This run uses the IHP SG13G2 PDK with a modified .lib file. The gates' delay, capacitance and power values were changed, so the results differ from those of the original IHP SG13G2. The other PDK files (.lef, .gds, wire RC) are unchanged.

`src/rtl/core_arf_pkg.sv`:
```
// rtl/core_arf_pkg.sv - shared constants, clear-FSM state type and write-port priority helper for the register file
package core_arf_pkg;

    localparam int XLEN_DEF   = 16;
    localparam int NREGS_DEF  = 16;
    // Upper bound on write ports handled by the priority helper.
    localparam int MAX_WPORTS = 32;

    typedef enum logic {
        IDLE,
        CLEAR
    } arf_clr_state_e;

    // Index of the highest set bit (highest-priority write port); 0 when none set.
    function automatic int top_hit(input logic [MAX_WPORTS-1:0] hits);
        int r;
        r = 0;
        for (int j = 0; j < MAX_WPORTS; j++) begin
            if (hits[j]) r = j;
        end
        return r;
    endfunction

endpackage

```
`src/rtl/core_arf_multi_if.sv`:
```
// rtl/core_arf_multi_if.sv - read/write/reserve/clear bundle between pipeline stages and the register file
// master: issue/writeback side (drives addresses, write data, reserve, clear request)
// slave : register file (drives read data, read ready, clear busy, pending bits)
interface core_arf_multi_if #(
    parameter int XLEN    = 16,
    parameter int NREGS   = 16,
    parameter int R_PORTS = 3,
    parameter int W_PORTS = 2,
    parameter int AW      = (NREGS > 1) ? $clog2(NREGS) : 1
);
    logic [R_PORTS*AW-1:0]   rd_addr;
    logic [R_PORTS*XLEN-1:0] rd_data;
    logic [R_PORTS-1:0]      rd_ready;
    logic [W_PORTS-1:0]      wr_en;
    logic [W_PORTS*AW-1:0]   wr_addr;
    logic [W_PORTS*XLEN-1:0] wr_data;
    logic                    rsv_en;
    logic [AW-1:0]           rsv_addr;
    logic                    clr_req;
    logic                    clr_busy;
    logic [NREGS-1:0]        pend;

    modport master (
        output rd_addr, wr_en, wr_addr, wr_data, rsv_en, rsv_addr, clr_req,
        input  rd_data, rd_ready, clr_busy, pend
    );

    modport slave (
        input  rd_addr, wr_en, wr_addr, wr_data, rsv_en, rsv_addr, clr_req,
        output rd_data, rd_ready, clr_busy, pend
    );
endinterface

```
`src/rtl/core_arf_wsel.sv`:
```
// rtl/core_arf_wsel.sv - combinational highest-priority write-port match for one address
// addr    : address to look up
// wr_*    : all write ports (enable, address, data)
// hit     : some enabled port targets addr
// data    : data of the highest-index matching port
// idx     : index of that port
module core_arf_wsel
    import core_arf_pkg::*;
#(
    parameter int XLEN    = 16,
    parameter int AW      = 4,
    parameter int W_PORTS = 2,
    parameter int IW      = 1
) (
    input  logic [AW-1:0]           addr,
    input  logic [W_PORTS-1:0]      wr_en,
    input  logic [W_PORTS*AW-1:0]   wr_addr,
    input  logic [W_PORTS*XLEN-1:0] wr_data,
    output logic                    hit,
    output logic [XLEN-1:0]         data,
    output logic [IW-1:0]           idx
);
    logic [W_PORTS-1:0] hits;

    always_comb begin
        hits = '0;
        for (int j = 0; j < W_PORTS; j++) begin
            hits[j] = wr_en[j] && (wr_addr[j*AW +: AW] == addr);
        end
        hit  = |hits;
        idx  = IW'(top_hit(MAX_WPORTS'(hits)));
        data = '0;
        for (int j = 0; j < W_PORTS; j++) begin
            if (IW'(j) == idx) data = wr_data[j*XLEN +: XLEN];
        end
    end
endmodule

```
`src/rtl/core_arf_multi.sv`:
```
// rtl/core_arf_multi.sv - multi-port register file with R0-zero, write bypass, pending scoreboard and clear engine
// clk_i  : clock
// rst_ni : asynchronous active-low reset
// bus    : slave side of core_arf_multi_if (reads, writes, reserve, clear, pending bits)
module core_arf_multi
    import core_arf_pkg::*;
#(
    parameter int XLEN    = XLEN_DEF,
    parameter int NREGS   = NREGS_DEF,
    parameter int R_PORTS = 3,
    parameter int W_PORTS = 2,
    parameter bit ZERO_R0 = 1'b1,
    parameter bit BYPASS  = 1'b1
) (
    input  logic            clk_i,
    input  logic            rst_ni,
    core_arf_multi_if.slave bus
);
    localparam int AW = (NREGS > 1) ? $clog2(NREGS) : 1;
    localparam int IW = (W_PORTS > 1) ? $clog2(W_PORTS) : 1;
    // Counter and range compares are one bit wider so NREGS = 2^AW never wraps.
    localparam logic [AW:0] NREGS_W = (AW+1)'(NREGS);
    localparam logic [AW:0] LAST    = (AW+1)'(NREGS - 1);

    arf_clr_state_e   state;
    logic [AW:0]      cnt;
    logic             busy;
    logic [XLEN-1:0]  mem [NREGS];
    logic [NREGS-1:0] pend;

    logic [XLEN-1:0]  rd_data_a [R_PORTS];
    logic             rd_ready_a [R_PORTS];
    logic [IW-1:0]    rd_idx_unused [R_PORTS];

    logic [NREGS-1:0] cm_hit;
    logic [XLEN-1:0]  cm_data [NREGS];
    logic [IW-1:0]    cm_idx_unused [NREGS];
    logic [NREGS-1:0] wr_commit;
    logic             rsv_ok;

    // Read ports: zero/out-of-range first, then bypass of a committing write, then storage.
    for (genvar i = 0; i < R_PORTS; i++) begin : g_rd
        logic [AW-1:0]   a;
        logic            byp_hit;
        logic [XLEN-1:0] byp_data;
        logic            in_range;
        logic            is_zero;
        logic            byp;

        assign a        = bus.rd_addr[i*AW +: AW];
        assign in_range = {1'b0, a} < NREGS_W;
        assign is_zero  = ZERO_R0 && (a == '0);

        core_arf_wsel #(
            .XLEN(XLEN), .AW(AW), .W_PORTS(W_PORTS), .IW(IW)
        ) u_wsel (
            .addr(a), .wr_en(bus.wr_en), .wr_addr(bus.wr_addr), .wr_data(bus.wr_data),
            .hit(byp_hit), .data(byp_data), .idx(rd_idx_unused[i])
        );

        // Writes dropped by the clear engine are not forwarded either.
        assign byp = BYPASS && byp_hit && (state == IDLE);

        assign rd_data_a[i]  = (!in_range || is_zero) ? '0 : (byp ? byp_data : mem[a]);
        assign rd_ready_a[i] = busy ? 1'b0
                             : ((!in_range || is_zero) ? 1'b1 : (!pend[a] || byp));
    end

    always_comb begin
        bus.rd_data  = '0;
        bus.rd_ready = '0;
        for (int i = 0; i < R_PORTS; i++) begin
            bus.rd_data[i*XLEN +: XLEN] = rd_data_a[i];
            bus.rd_ready[i]             = rd_ready_a[i];
        end
    end

    // Per-register commit select: the highest-index write port targeting r wins.
    for (genvar r = 0; r < NREGS; r++) begin : g_cm
        core_arf_wsel #(
            .XLEN(XLEN), .AW(AW), .W_PORTS(W_PORTS), .IW(IW)
        ) u_wsel (
            .addr(AW'(r)), .wr_en(bus.wr_en), .wr_addr(bus.wr_addr), .wr_data(bus.wr_data),
            .hit(cm_hit[r]), .data(cm_data[r]), .idx(cm_idx_unused[r])
        );

        assign wr_commit[r] = cm_hit[r] && (state == IDLE) && !(ZERO_R0 && (r == 0));
    end

    assign rsv_ok = bus.rsv_en && (state == IDLE)
                 && ({1'b0, bus.rsv_addr} < NREGS_W)
                 && !(ZERO_R0 && (bus.rsv_addr == '0));

    // Storage and scoreboard. A reserve is assigned after the write release so it wins.
    always_ff @(posedge clk_i or negedge rst_ni) begin
        if (!rst_ni) begin
            for (int r = 0; r < NREGS; r++) mem[r] <= '0;
            pend <= '0;
        end else begin
            for (int r = 0; r < NREGS; r++) begin
                if (state == CLEAR) begin
                    if (cnt == (AW+1)'(r)) begin
                        mem[r]  <= '0;
                        pend[r] <= 1'b0;
                    end
                end else begin
                    if (wr_commit[r]) begin
                        mem[r]  <= cm_data[r];
                        pend[r] <= 1'b0;
                    end
                    if (rsv_ok && (bus.rsv_addr == AW'(r))) pend[r] <= 1'b1;
                end
            end
        end
    end

    // Clear engine: one register per cycle, requests while clearing are ignored.
    always_ff @(posedge clk_i or negedge rst_ni) begin
        if (!rst_ni) begin
            state <= IDLE;
            cnt   <= '0;
            busy  <= 1'b0;
        end else begin
            case (state)
                IDLE: begin
                    if (bus.clr_req) begin
                        state <= CLEAR;
                        cnt   <= '0;
                        busy  <= 1'b1;
                    end
                end
                CLEAR: begin
                    cnt <= cnt + 1'b1;
                    if (cnt == LAST) begin
                        state <= IDLE;
                        busy  <= 1'b0;
                    end
                end
                default: begin
                    state <= IDLE;
                    busy  <= 1'b0;
                end
            endcase
        end
    end

    assign bus.clr_busy = busy;
    assign bus.pend     = pend;
endmodule
```
`src/flat_wrapper.sv`:
```
// flat-port wrapper written by rule: the top's interface ports become plain ports
module core_arf_multi_flat import core_arf_pkg::*;
#(
    parameter int XLEN    = XLEN_DEF,
    parameter int NREGS   = NREGS_DEF,
    parameter int R_PORTS = 3,
    parameter int W_PORTS = 2,
    parameter bit ZERO_R0 = 1'b1,
    parameter bit BYPASS  = 1'b1
)
  (clk_i, rst_ni, bus_rd_addr, bus_wr_en, bus_wr_addr, bus_wr_data, bus_rsv_en, bus_rsv_addr, bus_clr_req, bus_rd_data, bus_rd_ready, bus_clr_busy, bus_pend);
  core_arf_multi_if #(.XLEN(XLEN), .NREGS(NREGS), .R_PORTS(R_PORTS), .W_PORTS(W_PORTS)) bus_i ();
  input  logic clk_i;
  input  logic rst_ni;
  input wire logic [$bits(bus_i.rd_addr)-1:0] bus_rd_addr;
  input wire logic [$bits(bus_i.wr_en)-1:0] bus_wr_en;
  input wire logic [$bits(bus_i.wr_addr)-1:0] bus_wr_addr;
  input wire logic [$bits(bus_i.wr_data)-1:0] bus_wr_data;
  input wire logic [$bits(bus_i.rsv_en)-1:0] bus_rsv_en;
  input wire logic [$bits(bus_i.rsv_addr)-1:0] bus_rsv_addr;
  input wire logic [$bits(bus_i.clr_req)-1:0] bus_clr_req;
  output wire logic [$bits(bus_i.rd_data)-1:0] bus_rd_data;
  output wire logic [$bits(bus_i.rd_ready)-1:0] bus_rd_ready;
  output wire logic [$bits(bus_i.clr_busy)-1:0] bus_clr_busy;
  output wire logic [$bits(bus_i.pend)-1:0] bus_pend;
  assign bus_i.rd_addr = bus_rd_addr;
  assign bus_i.wr_en = bus_wr_en;
  assign bus_i.wr_addr = bus_wr_addr;
  assign bus_i.wr_data = bus_wr_data;
  assign bus_i.rsv_en = bus_rsv_en;
  assign bus_i.rsv_addr = bus_rsv_addr;
  assign bus_i.clr_req = bus_clr_req;
  assign bus_rd_data = bus_i.rd_data;
  assign bus_rd_ready = bus_i.rd_ready;
  assign bus_clr_busy = bus_i.clr_busy;
  assign bus_pend = bus_i.pend;
  core_arf_multi #(.XLEN(XLEN), .NREGS(NREGS), .R_PORTS(R_PORTS), .W_PORTS(W_PORTS), .ZERO_R0(ZERO_R0), .BYPASS(BYPASS)) u_core (.clk_i(clk_i), .rst_ni(rst_ni), .bus(bus_i));
endmodule
```
`config.mk`:
```
export PLATFORM = ihp-sg13g2
export DESIGN_NAME = core_arf_multi_flat
export DESIGN_NICKNAME = d
export VERILOG_FILES = /design/src/rtl/core_arf_pkg.sv /design/src/rtl/core_arf_multi_if.sv /design/src/rtl/core_arf_wsel.sv /design/src/rtl/core_arf_multi.sv /design/src/flat_wrapper.sv
export SDC_FILE = /design/constraint.sdc
export NUM_CORES = 1
export LEC_CHECK = 0
export ABC_CLOCK_PERIOD_IN_PS = 2400
export BUFFER_PORTS_ARGS = -buffer_cell sg13g2_buf_2
export CAP_MARGIN = 20
export CORE_MARGIN = 20
export CORE_UTILIZATION = 30
export CTS_CLUSTER_SIZE = 7
export DETAILED_ROUTE_END_ITERATION = 16
export HOLD_SLACK_MARGIN = 0.1
export LIB_FILES = /design/modified/sg13g2_stdcell_typ_1p20V_25C.lib
export PLACE_DENSITY = 0.56
export SLEW_MARGIN = 10
export SYNTH_ARGS = -nofsm -noshare
export SYNTH_HDL_FRONTEND = slang
export SYNTH_SLANG_ARGS = --single-unit
```
`constraint.sdc`:
```
create_clock -name clk_i -period 2.4 [get_ports clk_i]
set_clock_uncertainty 0.15 [all_clocks]
set_input_delay 0.24 -clock clk_i [delete_from_list [all_inputs] [get_ports clk_i]]
set_output_delay 0.24 -clock clk_i [all_outputs]
set_load 0.02 [all_outputs]
```
`ihp-sg13g2_excerpts/config.mk`:
```
# Excerpt of ihp-sg13g2/config.mk
# A value set with ?= is a default, which the design's own settings replace.
export DONT_USE_CELLS += \
sg13g2_lgcp_1 \
sg13g2_sighold \
sg13g2_slgcp_1 \
sg13g2_dfrbp_2
export IO_PLACER_V ?= Metal2
export IO_PLACER_H ?= Metal3
export MIN_ROUTING_LAYER    ?= Metal2
export MAX_ROUTING_LAYER    ?= Metal5
```
`ihp-sg13g2_excerpts/tech.lef`:
```
# Excerpt of ihp-sg13g2/lef/sg13g2_tech.lef
LAYER Metal1
  TYPE ROUTING ;
  DIRECTION HORIZONTAL ;
  PITCH 0.42 ;
  WIDTH 0.16 ;
END Metal1
LAYER Metal2
  TYPE ROUTING ;
  DIRECTION VERTICAL ;
  PITCH 0.48 ;
  WIDTH 0.20 ;
END Metal2
LAYER Metal3
  TYPE ROUTING ;
  DIRECTION HORIZONTAL ;
  PITCH 0.42 ;
  WIDTH 0.20 ;
END Metal3
LAYER Metal4
  TYPE ROUTING ;
  DIRECTION VERTICAL ;
  PITCH 0.48 ;
  WIDTH 0.20 ;
END Metal4
LAYER Metal5
  TYPE ROUTING ;
  DIRECTION HORIZONTAL ;
  PITCH 0.42 ;
  WIDTH 0.20 ;
END Metal5
# Excerpt of ihp-sg13g2/lef/sg13g2_stdcell.lef
SITE CoreSite
  CLASS CORE ;
  SIZE 0.48 BY 3.78 ;
END CoreSite
```
`ihp-sg13g2_excerpts/setRC.tcl`:
```
# Excerpt of ihp-sg13g2/setRC.tcl
# Resistance in kohm and capacitance in pF, per um of wire. Final timing uses extracted values instead.
set_layer_rc -layer Metal2 -resistance 2.53519E-03 -capacitance 1.69121E-04
set_layer_rc -layer Metal3 -resistance 1.54329E-03 -capacitance 1.82832E-04
set_layer_rc -layer Metal4 -resistance 6.31424E-04 -capacitance 1.66454E-04
set_layer_rc -layer Metal5 -resistance 6.84051E-04 -capacitance 8.57431E-05
set_wire_rc -signal -resistance 2.07259E-03 -capacitance 1.73072E-04
set_wire_rc -clock -resistance 2.48603E-03 -capacitance 1.44812E-04
```
`ihp-sg13g2_excerpts/modified/cells.lib`:
```
/* Modified .lib (not the original IHP SG13G2 values) */
/* An excerpt, not the whole library; the values are the modified ones that the flow read. Cells:
   for some kinds of gate, the type with the most instances after synthesis (run 1). It also covers
   part of the worst setup path after layout (run 1). Delay tables are given for some arcs of that
   path, cut to the rows and columns near its slews and loads. Of an arc's conditions, only those
   that set its delay on the path are kept. Further tables are examples, with their first few index
   points only. Everything else is left out. */
/* /design/modified/sg13g2_stdcell_typ_1p20V_25C.lib (modified) */
library (sg13g2_stdcell_typ_1p20V_25C) {
  delay_model : table_lookup;
  capacitive_load_unit (1,pf);
  leakage_power_unit : "1pW";
  time_unit : "1ns";
  voltage_unit : "1V";
  input_threshold_pct_fall : 50;
  input_threshold_pct_rise : 50;
  nom_voltage : 1.2;
  output_threshold_pct_fall : 50;
  output_threshold_pct_rise : 50;
  slew_lower_threshold_pct_fall : 20;
  slew_lower_threshold_pct_rise : 20;
  slew_upper_threshold_pct_fall : 80;
  slew_upper_threshold_pct_rise : 80;
  power_lut_template (POWER_7x7ds1) {
    variable_1 : input_transition_time;
    variable_2 : total_output_net_capacitance;
  }
  lu_table_template (TIMING_DELAY_7x7ds1) {
    variable_1 : input_net_transition;
    variable_2 : total_output_net_capacitance;
  }
  power_lut_template (passive_POWER_7x1ds1) {
    variable_1 : input_transition_time;
  }
  cell (sg13g2_a21oi_1) {
    area : 9.072;
    cell_leakage_power : 153.399;
    pin (Y) {
      direction : "output";
      function : "!((A1*A2)+B1)";
      timing () {
        related_pin : "A2";
        timing_sense : negative_unate;
        timing_type : combinational;
        cell_rise (TIMING_DELAY_7x7ds1) {
          index_1 ("0.0966, 0.174");
          index_2 ("0.001, 0.0234");
          values ( \
            "0.0864495, 0.228422", \
            "0.104141, 0.257375" \
          );
        }
      }
    }
    pin (A1) {
      direction : "input";
      capacitance : 0.0029235;
      rise_capacitance : 0.00289634;
      fall_capacitance : 0.00295066;
    }
    pin (A2) {
      direction : "input";
      capacitance : 0.00295801;
      rise_capacitance : 0.00300295;
      fall_capacitance : 0.00291307;
    }
    pin (B1) {
      direction : "input";
      capacitance : 0.00279194;
      rise_capacitance : 0.00286034;
      fall_capacitance : 0.00272356;
    }
  }
  cell (sg13g2_a22oi_1) {
    area : 10.8486;
    pin (Y) {
      direction : "output";
      function : "!((A1*A2)+(B1*B2))";
      timing () {
        related_pin : "B1";
        timing_sense : negative_unate;
        timing_type : combinational;
        when : "(A1 * !A2)";
        cell_rise (TIMING_DELAY_7x7ds1) {
          index_1 ("0.0186, 0.0966, 0.174");
          index_2 ("0.001, 0.0234, 0.039");
          values ( \
            "0.0592927, 0.196856, 0.290665", \
            "0.0910973, 0.234236, 0.328335", \
            "0.112791, 0.270019, 0.364878" \
          );
        }
      }
    }
    pin (A1) {
      direction : "input";
      capacitance : 0.0030105;
      rise_capacitance : 0.00298815;
      fall_capacitance : 0.00303285;
    }
    pin (A2) {
      direction : "input";
      capacitance : 0.00300282;
      rise_capacitance : 0.00305265;
      fall_capacitance : 0.002953;
    }
    pin (B1) {
      direction : "input";
      capacitance : 0.00294673;
      rise_capacitance : 0.0030798;
      fall_capacitance : 0.00281368;
    }
    pin (B2) {
      direction : "input";
      capacitance : 0.00292493;
      rise_capacitance : 0.00298643;
      fall_capacitance : 0.00286344;
    }
  }
  cell (sg13g2_and3_1) {
    area : 12.7008;
    cell_leakage_power : 303.59;
    pin (X) {
      direction : "output";
      function : "(A*B*C)";
      timing () {
        related_pin : "A";
        timing_sense : positive_unate;
        timing_type : combinational;
        cell_rise (TIMING_DELAY_7x7ds1) {
          index_1 ("0.0186, 0.0966");
          index_2 ("0.001, 0.0234, 0.039");
          values ( \
            "0.10788, 0.19861, 0.251365", \
            "0.14604, 0.237382, 0.290483" \
          );
        }
      }
    }
    pin (A) {
      direction : "input";
      capacitance : 0.00284001;
      rise_capacitance : 0.00283203;
      fall_capacitance : 0.00284797;
    }
    pin (B) {
      direction : "input";
      capacitance : 0.00281614;
      rise_capacitance : 0.00286331;
      fall_capacitance : 0.00276896;
    }
    pin (C) {
      direction : "input";
      capacitance : 0.00282518;
      rise_capacitance : 0.0028858;
      fall_capacitance : 0.00276455;
    }
  }
  cell (sg13g2_buf_1) {
    area : 7.2576;
    cell_leakage_power : 247.11;
    pin (X) {
      direction : "output";
      function : "A";
    }
    pin (A) {
      direction : "input";
      capacitance : 0.0026708;
      rise_capacitance : 0.00270542;
      fall_capacitance : 0.00263618;
    }
  }
  cell (sg13g2_buf_2) {
    area : 9.072;
    pin (X) {
      direction : "output";
      function : "A";
      timing () {
        related_pin : "A";
        timing_sense : positive_unate;
        timing_type : combinational;
        cell_rise (TIMING_DELAY_7x7ds1) {
          index_1 ("0.0186, 0.0966, 0.174, 0.3294");
          index_2 ("0.001, 0.0468, 0.078, 0.1296");
          values ( \
            "0.0627965, 0.141346, 0.190363, 0.270948", \
            "0.104729, 0.18449, 0.233453, 0.313982", \
            "0.131861, 0.21328, 0.262319, 0.342947", \
            "0.171127, 0.257283, 0.305523, 0.385682" \
          );
        }
      }
    }
    pin (A) {
      direction : "input";
      capacitance : 0.00309073;
      rise_capacitance : 0.00314234;
      fall_capacitance : 0.00303911;
    }
  }
  cell (sg13g2_dfrbpq_1) {
    area : 48.9888;
    cell_leakage_power : 913.824;
    pin (Q) {
      direction : "output";
      function : "IQ";
      timing () {
        related_pin : "CLK";
        timing_sense : non_unate;
        timing_type : rising_edge;
        cell_rise (TIMING_DELAY_7x7ds1) {
          index_1 ("0.0186, 0.0966, 0.174");
          index_2 ("0.001, 0.0234, 0.039");
          values ( \
            "0.123486, 0.175029, 0.209249", \
            "0.153168, 0.205165, 0.239476", \
            "0.173446, 0.225348, 0.25965" \
          );
        }
      }
    }
    pin (CLK) {
      direction : "input";
      capacitance : 0.00246502;
      rise_capacitance : 0.00264272;
      fall_capacitance : 0.00225769;
      internal_power () {
        rise_power (passive_POWER_7x1ds1) {
          index_1 ("0.0186, 0.0966");
          values ( \
            "0.00695948, 0.00671611" \
          );
        }
      }
    }
    pin (D) {
      direction : "input";
      capacitance : 0.00126346;
      rise_capacitance : 0.00125448;
      fall_capacitance : 0.00127245;
    }
    pin (RESET_B) {
      direction : "input";
      capacitance : 0.00452713;
      rise_capacitance : 0.00453597;
      fall_capacitance : 0.00451976;
    }
    ff (IQ,IQN) {
      clear : "RESET_B'";
      clocked_on : "CLK";
      next_state : "D";
    }
  }
  cell (sg13g2_inv_1) {
    area : 5.4432;
    cell_leakage_power : 151.208;
    pin (Y) {
      direction : "output";
      function : "!(A)";
      timing () {
        related_pin : "A";
        timing_sense : negative_unate;
        timing_type : combinational;
        cell_rise (TIMING_DELAY_7x7ds1) {
          index_1 ("0.0186, 0.0966");
          index_2 ("0.001, 0.0234, 0.039");
          values ( \
            "0.0211816, 0.0874438, 0.131981", \
            "0.0410284, 0.1312, 0.177512" \
          );
        }
      }
    }
    pin (A) {
      direction : "input";
      capacitance : 0.00352696;
      rise_capacitance : 0.00359062;
      fall_capacitance : 0.00346332;
    }
  }
  cell (sg13g2_mux2_1) {
    area : 18.144;
    cell_leakage_power : 601.067;
    pin (X) {
      direction : "output";
      function : "(!S*A0)+(S*A1)";
      internal_power () {
        related_pin : "S";
        rise_power (POWER_7x7ds1) {
          index_1 ("0.0186, 0.0966");
          index_2 ("0.001, 0.0234, 0.039");
          values ( \
            "0.00662604, 0.00690388, 0.00692396", \
            "0.00655936, 0.00682311, 0.00686574" \
          );
        }
      }
    }
    pin (A0) {
      direction : "input";
      capacitance : 0.00247469;
      rise_capacitance : 0.00251248;
      fall_capacitance : 0.00243689;
    }
    pin (A1) {
      direction : "input";
      capacitance : 0.0025673;
      rise_capacitance : 0.00260494;
      fall_capacitance : 0.00252966;
    }
    pin (S) {
      direction : "input";
      capacitance : 0.00449478;
      rise_capacitance : 0.00453597;
      fall_capacitance : 0.00445359;
    }
  }
  cell (sg13g2_mux4_1) {
    area : 38.1024;
    pin (X) {
      direction : "output";
      function : "(A0*(!S0*!S1))+(A1*(S0*!S1))+(A2*(!S0*S1))+(A3*(S0*S1))";
      timing () {
        related_pin : "S0";
        timing_sense : negative_unate;
        timing_type : combinational;
        when : "(A2 * !A3 * S1)";
        cell_fall (TIMING_DELAY_7x7ds1) {
          index_1 ("0.0966, 0.174, 0.3294");
          index_2 ("0.001, 0.0234");
          values ( \
            "0.269592, 0.362516", \
            "0.298638, 0.39146", \
            "0.341375, 0.433978" \
          );
        }
      }
    }
    pin (A0) {
      direction : "input";
      capacitance : 0.00247634;
      rise_capacitance : 0.00251503;
      fall_capacitance : 0.00243764;
    }
    pin (A1) {
      direction : "input";
      capacitance : 0.00245617;
      rise_capacitance : 0.00249249;
      fall_capacitance : 0.00241986;
    }
    pin (A2) {
      direction : "input";
      capacitance : 0.00247513;
      rise_capacitance : 0.00251229;
      fall_capacitance : 0.00243798;
    }
    pin (A3) {
      direction : "input";
      capacitance : 0.0025301;
      rise_capacitance : 0.00256622;
      fall_capacitance : 0.00249398;
    }
    pin (S0) {
      direction : "input";
      capacitance : 0.00734141;
      rise_capacitance : 0.00874929;
      fall_capacitance : 0.00593354;
    }
    pin (S1) {
      direction : "input";
      capacitance : 0.00446606;
      rise_capacitance : 0.00451524;
      fall_capacitance : 0.00441689;
    }
  }
  cell (sg13g2_nand2_1) {
    area : 7.2576;
    cell_leakage_power : 124.306;
    pin (Y) {
      direction : "output";
      function : "!(A*B)";
      internal_power () {
        related_pin : "B";
        rise_power (POWER_7x7ds1) {
          index_1 ("0.0186, 0.0966");
          index_2 ("0.001, 0.0234, 0.039");
          values ( \
            "0.00182224, 0.00196007, 0.00193701", \
            "0.00167973, 0.0018329, 0.00183776" \
          );
        }
      }
    }
    pin (A) {
      direction : "input";
      capacitance : 0.00300137;
      rise_capacitance : 0.00304475;
      fall_capacitance : 0.00295799;
    }
    pin (B) {
      direction : "input";
      capacitance : 0.00309724;
      rise_capacitance : 0.00321987;
      fall_capacitance : 0.00297461;
    }
  }
  cell (sg13g2_nand3_1) {
    area : 9.072;
    pin (Y) {
      direction : "output";
      function : "!(A*B*C)";
      timing () {
        related_pin : "C";
        timing_sense : negative_unate;
        timing_type : combinational;
        cell_fall (TIMING_DELAY_7x7ds1) {
          index_1 ("0.0186, 0.0966, 0.174");
          index_2 ("0.001, 0.0234");
          values ( \
            "0.0542935, 0.182887", \
            "0.0787483, 0.212575", \
            "0.0948945, 0.237674" \
          );
        }
      }
    }
    pin (A) {
      direction : "input";
      capacitance : 0.00299496;
      rise_capacitance : 0.00303237;
      fall_capacitance : 0.00295755;
    }
    pin (B) {
      direction : "input";
      capacitance : 0.00312987;
      rise_capacitance : 0.00323951;
      fall_capacitance : 0.00302023;
    }
    pin (C) {
      direction : "input";
      capacitance : 0.00309834;
      rise_capacitance : 0.00322426;
      fall_capacitance : 0.00297241;
    }
  }
  cell (sg13g2_nor2_1) {
    area : 7.2576;
    cell_leakage_power : 170.822;
    pin (Y) {
      direction : "output";
      function : "!(A+B)";
      timing () {
        related_pin : "A";
        timing_sense : negative_unate;
        timing_type : combinational;
        cell_rise (TIMING_DELAY_7x7ds1) {
          index_1 ("0.0186, 0.0966");
          index_2 ("0.001, 0.0234");
          values ( \
            "0.0293635, 0.121042", \
            "0.0459274, 0.142828" \
          );
        }
      }
    }
    pin (A) {
      direction : "input";
      capacitance : 0.00349678;
      rise_capacitance : 0.00346401;
      fall_capacitance : 0.00352956;
    }
    pin (B) {
      direction : "input";
      capacitance : 0.00335692;
      rise_capacitance : 0.00344169;
      fall_capacitance : 0.00327214;
    }
  }
  cell (sg13g2_o21ai_1) {
    area : 9.072;
    cell_leakage_power : 211.489;
    pin (Y) {
      direction : "output";
      function : "!((A1+A2)*B1)";
      timing () {
        related_pin : "A1";
        timing_sense : negative_unate;
        timing_type : combinational;
        cell_rise (TIMING_DELAY_7x7ds1) {
          index_1 ("0.0186, 0.0966, 0.174");
          index_2 ("0.001, 0.0234");
          values ( \
            "0.0474575, 0.158775", \
            "0.0676973, 0.181783", \
            "0.0808576, 0.201473" \
          );
        }
      }
    }
    pin (A1) {
      direction : "input";
      capacitance : 0.00300068;
      rise_capacitance : 0.00308312;
      fall_capacitance : 0.00291824;
    }
    pin (A2) {
      direction : "input";
      capacitance : 0.00297313;
      rise_capacitance : 0.00313951;
      fall_capacitance : 0.00280676;
    }
    pin (B1) {
      direction : "input";
      capacitance : 0.00285657;
      rise_capacitance : 0.00293666;
      fall_capacitance : 0.00277648;
    }
  }
  cell (sg13g2_or2_1) {
    area : 9.072;
    cell_leakage_power : 151.661;
    pin (X) {
      direction : "output";
      function : "(A+B)";
      timing () {
        related_pin : "A";
        timing_sense : positive_unate;
        timing_type : combinational;
        cell_rise (TIMING_DELAY_7x7ds1) {
          index_1 ("0.0186, 0.0966");
          index_2 ("0.001, 0.0234, 0.039");
          values ( \
            "0.0450934, 0.0978728, 0.132619", \
            "0.0748243, 0.128022, 0.162811" \
          );
        }
      }
    }
    pin (A) {
      direction : "input";
      capacitance : 0.00259219;
      rise_capacitance : 0.00258227;
      fall_capacitance : 0.0026021;
    }
    pin (B) {
      direction : "input";
      capacitance : 0.00241198;
      rise_capacitance : 0.00246641;
      fall_capacitance : 0.00235753;
    }
  }
  cell (sg13g2_xor2_1) {
    area : 14.5152;
    cell_leakage_power : 234.718;
    pin (X) {
      direction : "output";
      function : "(A^B)";
      timing () {
        related_pin : "A";
        timing_sense : non_unate;
        timing_type : combinational;
        cell_rise (TIMING_DELAY_7x7ds1) {
          index_1 ("0.0186, 0.0966");
          index_2 ("0.001, 0.0234");
          values ( \
            "0.0722332, 0.23452", \
            "0.107428, 0.275233" \
          );
        }
      }
    }
    pin (A) {
      direction : "input";
      capacitance : 0.00620489;
      rise_capacitance : 0.00627874;
      fall_capacitance : 0.00613103;
    }
    pin (B) {
      direction : "input";
      capacitance : 0.00554646;
      rise_capacitance : 0.00563411;
      fall_capacitance : 0.00545881;
    }
  }
}
```
The following results are with the modified .lib, not the original.
---- Cells and area after synthesis (run 1), for the excerpt's cell types ----
instances and area
  cell type         count  area (sq um)
  nand2_1           370    2685.3
  mux2_1            340    6169.0
  dfrbpq_1          263    12884.1
  o21ai_1           238    2159.1
  inv_1             193    1050.5
  buf_1             163    1183.0
  a21oi_1           158    1433.4
  nor2_1            105    762.0
  buf_2             102    925.3
  mux4_1            101    3848.3
  or2_1             49     444.5
  and3_1            30     381.0
  nand3_1           27     244.9
  a22oi_1           23     249.5
  xor2_1            20     290.3
  other types (19)  443    5486.7
  all cells         2625   40197.2

---- Cell delays on the worst setup path of the routed design (run 1) ----
Extracted parasitics: loads include the wires, and delays are computed at the effective capacitance, not at the whole load.
start of the path
  path kind ............................... input to output
  arrival at the input port ............... 0.2400 ns
arc by arc
  cell type  pins   edge in and out  input wire delay (ns)  input slew (ns)  fanout  load capacitance (pF)  arc delay (ns)
  buf_2      A->X   rise->rise       0.0001                 0.0001           5       0.0312                 0.1042
  buf_2      A->X   rise->rise       0.0004                 0.0808           7       0.0987                 0.2516
  buf_2      A->X   rise->rise       0.0094                 0.2321           8       0.0930                 0.3000
  mux4_1     S0->X  rise->fall       0.0008                 0.2190           1       0.0081                 0.3405
  a22oi_1    B1->Y  fall->rise       0.0001                 0.0632           1       0.0041                 0.0967
  nand3_1    C->Y   rise->fall       0.0000                 0.0868           1       0.0175                 0.1735
  a21oi_1    A2->Y  fall->rise       0.0004                 0.1556           1       0.0180                 0.2138
  buf_2      A->X   rise->rise       0.0004                 0.1895           1       0.0280                 0.1837
at the end point
  arrival time ............................ 1.9164 ns
  data required time ...................... 2.0100 ns
  path slack .............................. 0.0936 ns

The following results are with the modified .lib, not the original.
==> results.md, run 1 <==
- Gr ovfl total: 0
- # Max-Cap Violations: 0
- Hold path depth: 2
- Initial Util: 0.3029
- Clock Path Buffers: 3
- Peak supply drop: 8.189 mV
- Fillcell total: 8,687
- Arrival time worst endpoint: 1.92 ns
- Status: finished, final reports clean
- PwrDens: 321.4 nW/um^2
- Sequential fraction of the synthesis area: 0.3205
- Pins Over Slew Limit: 0
- Cts bufs inserted: 47
- CTS tree: built
- Nets: 3,028
- Final min period: 2.306 ns
- Vias: 21,331
- Flop2flop setup slack: 0.18 ns
- Yosys warning count: 1
- Primary FF master, synth: dfrbpq_1
- Setup ws final: 0.09356 ns
- Die H: 406.1 um
- Type of origin of the critical path: input pin
- Routed len/inst: 44.13 um
- Row cnt: 96
- Clock latency on the worst-skew pair: 0.34 ns
- Post-synth top area cell: dfrbpq_1
- 1st-iter DRT viols: 1,859
- Drt drc: 0
- RSZ-0062 raised after global routing: false
- Final ANT Viol Nets: 0
- ANT cells: 0
- Initial antenna violation count: 0
- Post-Synthesis Cells: 2,625
- Synthesized cell area: 40,200 um^2
- Vias per cell: 7.189
- Area of the core: 132,700 um^2
- Post-synthesis xor/xnor area fraction: 0.008666
- Setup violators final: 0
- R2R depth: 8
- CP peak stage delay: 0.34 ns
- Final worst path period share: 0.9610
- Reg clk slew, reported paths: 0.03 ns
- GPL Wtd Cong: 0.5684
- Register bit total from synthesis: 263
- Routed WL: 130,900 um
- Vias in the first global route: 20,988
- Complex-gate fraction of the synthesized area: 0.1468
- Pins over their fanout limit: 0
- N_taps: 0
- Top cells by area in the synthesized netlist: dfrbpq_1 32%, mux2_1 15%, mux4_1 9.6%
- Metal3 wire len: 61,660 um
- TritonRoute pass-1 iters: 5
- Rel. slew slack: 0.7717
- Die W: 406.1 um
- Cell variety after synth: 34
- GRT Overall Usage: 0.1007
- First-pass GRT wire length: 183,400 um
- Syn-to-layout area delta: 12.03%
- Pleak: 12,150 nW
- Largest family of logic cells by synthesized area: multiplexers
- Layout cell share with drive strength beyond 1: 0.1014
- H-tree levels: 3
- Metal4 wire len: 8601 um
- Pin count of the biggest net entering global routing: 9
- Num ports: 130
- Avg Cell Area, Syn: 15.31 um^2
- Most used cell, CP: buf_2
- Reg-to-reg endpoint: u_core.mem[218]
- Final TNS setup: 0 ns
- Setup CP Type: input pin to primary output
- Multiplexer area fraction after synthesis: 0.2492
- Post-synth top area share: 0.3205
- Tightest Pin Transition: 0.5723 ns
- Post-DP HPWL: 107,200 um
- Port bufs: 129
- Area taken by multi-input logic gates: 23,010 um^2
- CTS Root Cell: buf_16
- CP endpoint: bus_rd_ready[1]
- Slowest library cell on the worst path: mux4_1
- Peak Freq: 433.6 MHz
- Metal2 Wirelength: 60,340 um
- Critical path origin: bus_rd_addr[4]
- Die ar.: 164,900 um^2
- Count of final hold-check violations: 0
- FF/Latch Area: 12,880 um^2
- Simple-gate share of the synthesized area: 0.1677
- Crit path capture type: primary output
- Crit Path Max Fanout: 8
- Pre-CTS setup slack: 0.1619 ns
- Reg2reg start: u_core.state
- TritonCTS Sinks: 263
- HP Class: flop to flop
- Crit-path cells: buf_2 > buf_2 > buf_2 > mux4_1 > a22oi_1 > nand3_1 > a21oi_1 > buf_2
- Required time worst endpoint: 2.01 ns
- Synthesized net count: 2,687
[area by class of cell]
cell class	instances	area share
inverters	193	0.02333
multi-input cells	1836	0.5110
flip-flops and latches	263	0.2861
clock buffers	49	0.04936
repair buffers	625	0.1301
clock inverters	1	0.0001612
[layout by cell type (no fill, tap or decap), drive strengths merged]
master and instances:
buf 628, nand2 370, mux2 340, dfrbpq 263, o21ai 238, inv 194, a21oi 158, nor2 106
mux4 101, a21o 81, a221oi 71, or2 49, nand2b 46, dlygate4sd3 46, nor3 45, nor4 43
nor2b 39, and3 30, nand3 27, a22oi 23, nand3b 23, xor2 20, or3 10, and2 6
xnor2 4, and4 3, nand4 2, or4 1
[logic make-up (layout without fill, tap and decap cells)]
family                 Yosys count  count (layout)
multiplexers                   441             441
buffers and inverters          526             868
AND/OR/NAND/NOR                800             800
AO/OA/AOI/OAI                  571             571
flip-flops                     263             263
XOR/XNOR                        24              24
[power by group]
group          internal (mW)  switching, mW
Combinational           1.93           2.53
Clock                   1.93           1.59
Sequential              5.15           1.34
Total                   9.00           5.46
[sequential cells by signal (all words and copies together) (netlist names)]
name / cells
u_core.bus.clr_busy: 1
u_core.state: 1
u_core.bus.pend: 16
u_core.cnt: 5
u_core.mem: 240
[cells in the mapped netlist, drive strengths merged, types with 20 or more instances]
master,n
mux2,340
or2,49
nor2b,39
buf,333
dfrbpq,263
a22oi,23
xor2,20
inv,193
nand3,27
a21oi,158
a21o,81
nand2,370
nand2b,46
and3,30
nor4,43
mux4,101
a221oi,71
o21ai,238
nor2,106
nor3,45
nand3b,23
[worst min-delay path by stage]
stage                      end             from  slack [ns]
2_1_floorplan   u_core.mem[32]   u_core.mem[32]        0.08
3_3_place_gp    u_core.mem[27]   u_core.mem[27]        0.09
3_5_place_dp    u_core.mem[83]   u_core.mem[83]        0.09
4_1_cts        u_core.mem[158]  bus_wr_data[30]        0.10
5_1_grt        u_core.mem[213]   bus_wr_data[5]        0.11
6_report        u_core.mem[35]   u_core.mem[35]        0.11
[layer usage]
metal,share of wire,vias to the layer above,track usage
Metal5,0.0025,-,0.0003490
Metal4,0.066,26,0.004821
Metal3,0.47,993,0.1700
Metal2,0.46,10232,0.2338
Metal1,-,10080,-
[stage by stage]
| stage | std cells | total power [mW] | area [um^2] | hold slack (ns) | utilization |
|---|---|---|---|---|---|
| final | 2967 | 14.47 | 45030 | 0.1070 | 0.3393 |
| after global routing | 2967 | 15.16 | 45030 | 0.1075 | 0.3393 |
| after CTS | 2966 | 14.36 | 45010 | 0.1013 | 0.3391 |
| after detailed placement | 2871 | 10.82 | 42050 | 0.09468 | 0.3168 |
| after global placement | 2871 | 10.79 | 42050 | 0.09407 | 0.3168 |
| after floorplan | 2625 | 8.781 | 40200 | 0.07978 | - |
[repair_timing]
action | CTS | global route
setup buffers | 0 | 0
resized for setup | 0 | 3
setup endpoints to repair | 0 | 4
endpoints found under the hold margin | 74 | 2
hold buffers | 45 | 1
[critical path: cells and delay by family]
kind | cells | cell delay (ns)
simple gates | 1 | 0.17
compound gates | 2 | 0.31
mux | 1 | 0.34
buf+inv | 4 | 0.83
Note: power is estimated with default switching activity, not from simulation.
==> run 2, diff against run 1 <==
- SYNTH_HIERARCHICAL: default -> 1
The following results are with the modified .lib, not the original.
==> run 2 against run 1 <==
Worst hold slack got worse by 0.0055 ns. Synthesized area increased by 3.9%. Fmax decreased by 2.2%. Critical endpoint is now bus_rd_data[8]. Routed wire length decreased by 2.0%. Design area increased by 6.1%.
==> results.md, run 2 <==
- Pins over their fanout limit: 0 (unchanged)
- Synthesized cell area: 41,770 um^2 (+3.9%)
- Arrival time worst endpoint: 1.97 ns (+0.05 ns)
- Pre-CTS setup slack: -0.01305 ns (-0.1749 ns)
- Metal3 wire len: 64,950 um (+5.3%)
- Total power: 15.29 mW (+5.6%)
- Clock Path Buffers: 3 (unchanged)
- Final worst path period share: 0.9825 (+0.02146)
- RSZ-0062 raised after global routing: false
- Register bit total from synthesis: 263 (unchanged)
- Hold WS: 0.1015 ns (-0.005492 ns)
- Most frequent cell after synthesis: a22oi_1
- Final ANT Viol Nets: 0 (unchanged)
- Crit path capture type: primary output
- Top cells by area in the synthesized netlist: dfrbpq_1 31%, mux2_1 12%, mux4_1 9.8%
- Drt drc: 0 (unchanged)
- Status: finished, final reports clean
- Post-Synthesis Cells: 2,424 (-7.7%)
- Gr ovfl total: 0 (unchanged)
- Setup violators final: 0 (unchanged)
- Reg clk slew, reported paths: 0.03 ns (about the same)
- Initial antenna violation count: 0 (unchanged)
- Routed len/inst: 41.88 um (-5.1%)
- Die ar.: 170,700 um^2 (+3.5%)
- CP peak stage delay: 0.26 ns (-0.08 ns)
- Avg Cell Area, Syn: 17.23 um^2 (+13%)
- Peak Freq: 424.1 MHz (-2.2%)
- Pin count of the biggest net entering global routing: 9 (unchanged)
- Die W: 413.1 um (+1.7%)
- Leading registers by flop count: u_core/mem: 240 flops, u_core/bus.pend: 16 flops, u_core/cnt: 5 flops
- Tightest Pin Transition: 0.5458 ns (-0.02654 ns)
- Post-synth top area cell: dfrbpq_1
- Most used cell, CP: buf_2
- CTS Root Cell: buf_16
- HP Class: flop to flop
- Post-DP HPWL: 104,600 um (-2.4%)
- Primary FF master, synth: dfrbpq_1
- Commonest non-fill, non-tap cell in the layout: buf_1
- Setup CP Type: input pin to primary output
- Row cnt: 98 (+2.1%)
- Count of final hold-check violations: 0 (unchanged)
- PwrDens: 319.9 nW/um^2 (-0.47%)
- Metal4 wire len: 4922 um (-43%)
- Required time worst endpoint: 2.01 ns (about the same)
- Routed WL: 128,300 um (-2.0%)
- First-pass GRT wire length: 181,500 um (-1.0%)
- 1st-iter DRT viols: 1,473 (-21%)
- Vias: 20,992 (-1.6%)
- Type of origin of the critical path: input pin
- Metal2 Wirelength: 57,710 um (-4.4%)
- Peak supply drop: 8.017 mV (-2.1%)
- Highest metal used: Metal5
- Crit Path Max Fanout: 8 (unchanged)
- Final min period: 2.358 ns (+0.05149 ns)
- GRT Overall Usage: 0.09498 (-0.005707)
- Yosys warning count: 22 (+21)
- ANT cells: 0 (unchanged)
- Buf+Inv Stages, Crit Path: 4 (unchanged)
- Port bufs: 129 (unchanged)
- Setup ws final: 0.04206 ns (-0.05149 ns)
- CTS tree: built
- GPL Wtd Cong: 0.5572 (-2.0%)
- N_taps: 0 (unchanged)
- Cell variety after synth: 39 (+15%)
- Area of the core: 138,200 um^2 (+4.1%)
- Layout cell share with drive strength beyond 1: 0.1719 (+0.07049)
- Die H: 413.1 um (+1.7%)
- Synth top cells by count: 274 x a22oi_1, 268 x mux2_1, 263 x dfrbpq_1, 263 x inv_1, 174 x nand2b_1
- Nets: 3,126 (+3.2%)
- Vias in the first global route: 21,541 (+2.6%)
- Inst Count DP: 2,998 (+4.4%)
- Vias per cell: 6.849 (-4.7%)
- Pins Over Slew Limit: 0 (unchanged)
- Cts bufs inserted: 47 (unchanged)
- TritonRoute pass-1 iters: 5 (unchanged)
- Post-synth top area share: 0.3086 (-0.01196)
- Crit-path cells: buf_2 > nand2b_1 > nand4_1 > nor4_2 > buf_2 > buf_4 > mux2_1 > a221oi_1 > a22oi_1 > buf_2
- Initial Util: 0.3023 (-0.0005617)
- Num ports: 130 (unchanged)
- Sequential fraction of the synthesis area: 0.3086 (-0.01196)
- Top delay family on crit path: buffers and inverters
- Rel. slew slack: 0.7823 (+0.01059)
- Post-Layout Cell Count: 3,065 (+3.3%)
- Commonest non-fill, non-tap cells in the layout: 322 x buf_1, 274 x a22oi_1, 268 x mux2_1
- Clock latency on the worst-skew pair: 0.33 ns (about the same)
- # Max-Cap Violations: 0 (unchanged)
- Slowest library cell on the worst path: buf_2
- Most flop-heavy register: u_core/mem
- Number of flip-flops in the largest register: 240 (unchanged)
- H-tree levels: 3 (unchanged)
- TritonCTS Sinks: 263 (unchanged)
- Pleak: 12,590 nW (+3.6%)
- Syn-to-layout area delta: 14.41%
-- run 2: cell types whose count changed after synthesis, moves of 70 or more --
cell,delta
mux2_1,-72
nand2b_1,+128
buf_1,-152
mux2_2,+144
nand2_1,-283
a22oi_1,+251
o21ai_1,-94
inv_1,+70
a21oi_1,-109
-- run 2: cell type report --
class | instances | area [um^2]
fillers | 8918 | 90370
multi-input cells | 1687 | 24010
flip-flops and latches | 263 | 12880
repair buffers | 635 | 6004
clock buffers | 49 | 2223
inverters | 265 | 1457
tie cells | 165 | 1198
clock inverters | 1 | 7.258
-- run 2: timing repair --
item	4_1_cts	5_1_grt
hold buffers	17	0
hold endpoints to repair	29	0
pin swaps	0	2
cloned	0	0
endpoints found under the setup margin	2	35
resized for setup	1	17
setup buffers	0	0
-- run 2: power by group --
group / total (mW) / internal [mW] / switching [mW]
Clock: 3.50 / 1.93 / 1.56
Combinational: 5.03 / 2.21 / 2.82
Sequential: 6.76 / 5.30 / 1.45
Total: 15.3 / 9.44 / 5.83
-- run 2: worst reg2reg max path, stage delays in order (launching register included) --
cell and delay, ns:
dfrbpq_1 0.22, buf_2 0.27, buf_1 0.19, buf_2 0.17, nor2b_1 0.11, a21oi_1 0.25, buf_2 0.30, nand2_1 0.10
o21ai_1 0.03, dlygate4sd3_1 0.41
-- run 2: worst paths after layout --
path                                start  slack [ns]             endpoint  cells past startpoint
max                        bus_rd_addr[0]        0.04       bus_rd_data[8]                     10
min                        u_core/mem[11]        0.10       u_core/mem[11]                      2
max reg2reg                  u_core/state        0.13  u_core/bus.pend[13]                      9
min reg2reg                u_core/mem[11]        0.10       u_core/mem[11]                      2
max in group asynchronous          rst_ni        0.85      u_core/mem[166]                      5
min in group asynchronous          rst_ni        0.48      u_core/mem[102]                      2
-- run 2: per-layer routing --
layer,up-vias,track usage
Metal5,-,0.001485
Metal4,34,0.001491
Metal3,677,0.1759
Metal2,10045,0.2027
Metal1,10236,-
-- run 2: stage by stage --
step             util  instance area (um^2)  setup TNS [ns]
4_1_cts        0.3454                 47720               0
3_5_place_dp   0.3272                 45210        -0.01305
6_report       0.3459                 47790               0
3_3_place_gp   0.3272                 45210        -0.02523
5_1_grt        0.3459                 47790               0
2_1_floorplan       -                 42950               0
-- run 2: kinds of logic (layout without fill, tap and decap cells) --
| family | Yosys count | count (layout) | synth area share |
|---|---|---|---|
| AND/OR/NAND/NOR | 523 | 523 | 0.1171 |
| flip-flops | 263 | 263 | 0.3086 |
| AO/OA/AOI/OAI | 551 | 551 | 0.1417 |
| other | 2 | 165 | 0.0003476 |
| multiplexers | 519 | 519 | 0.2829 |
| XOR/XNOR | 94 | 94 | 0.03268 |
| buffers and inverters | 472 | 950 | 0.1166 |
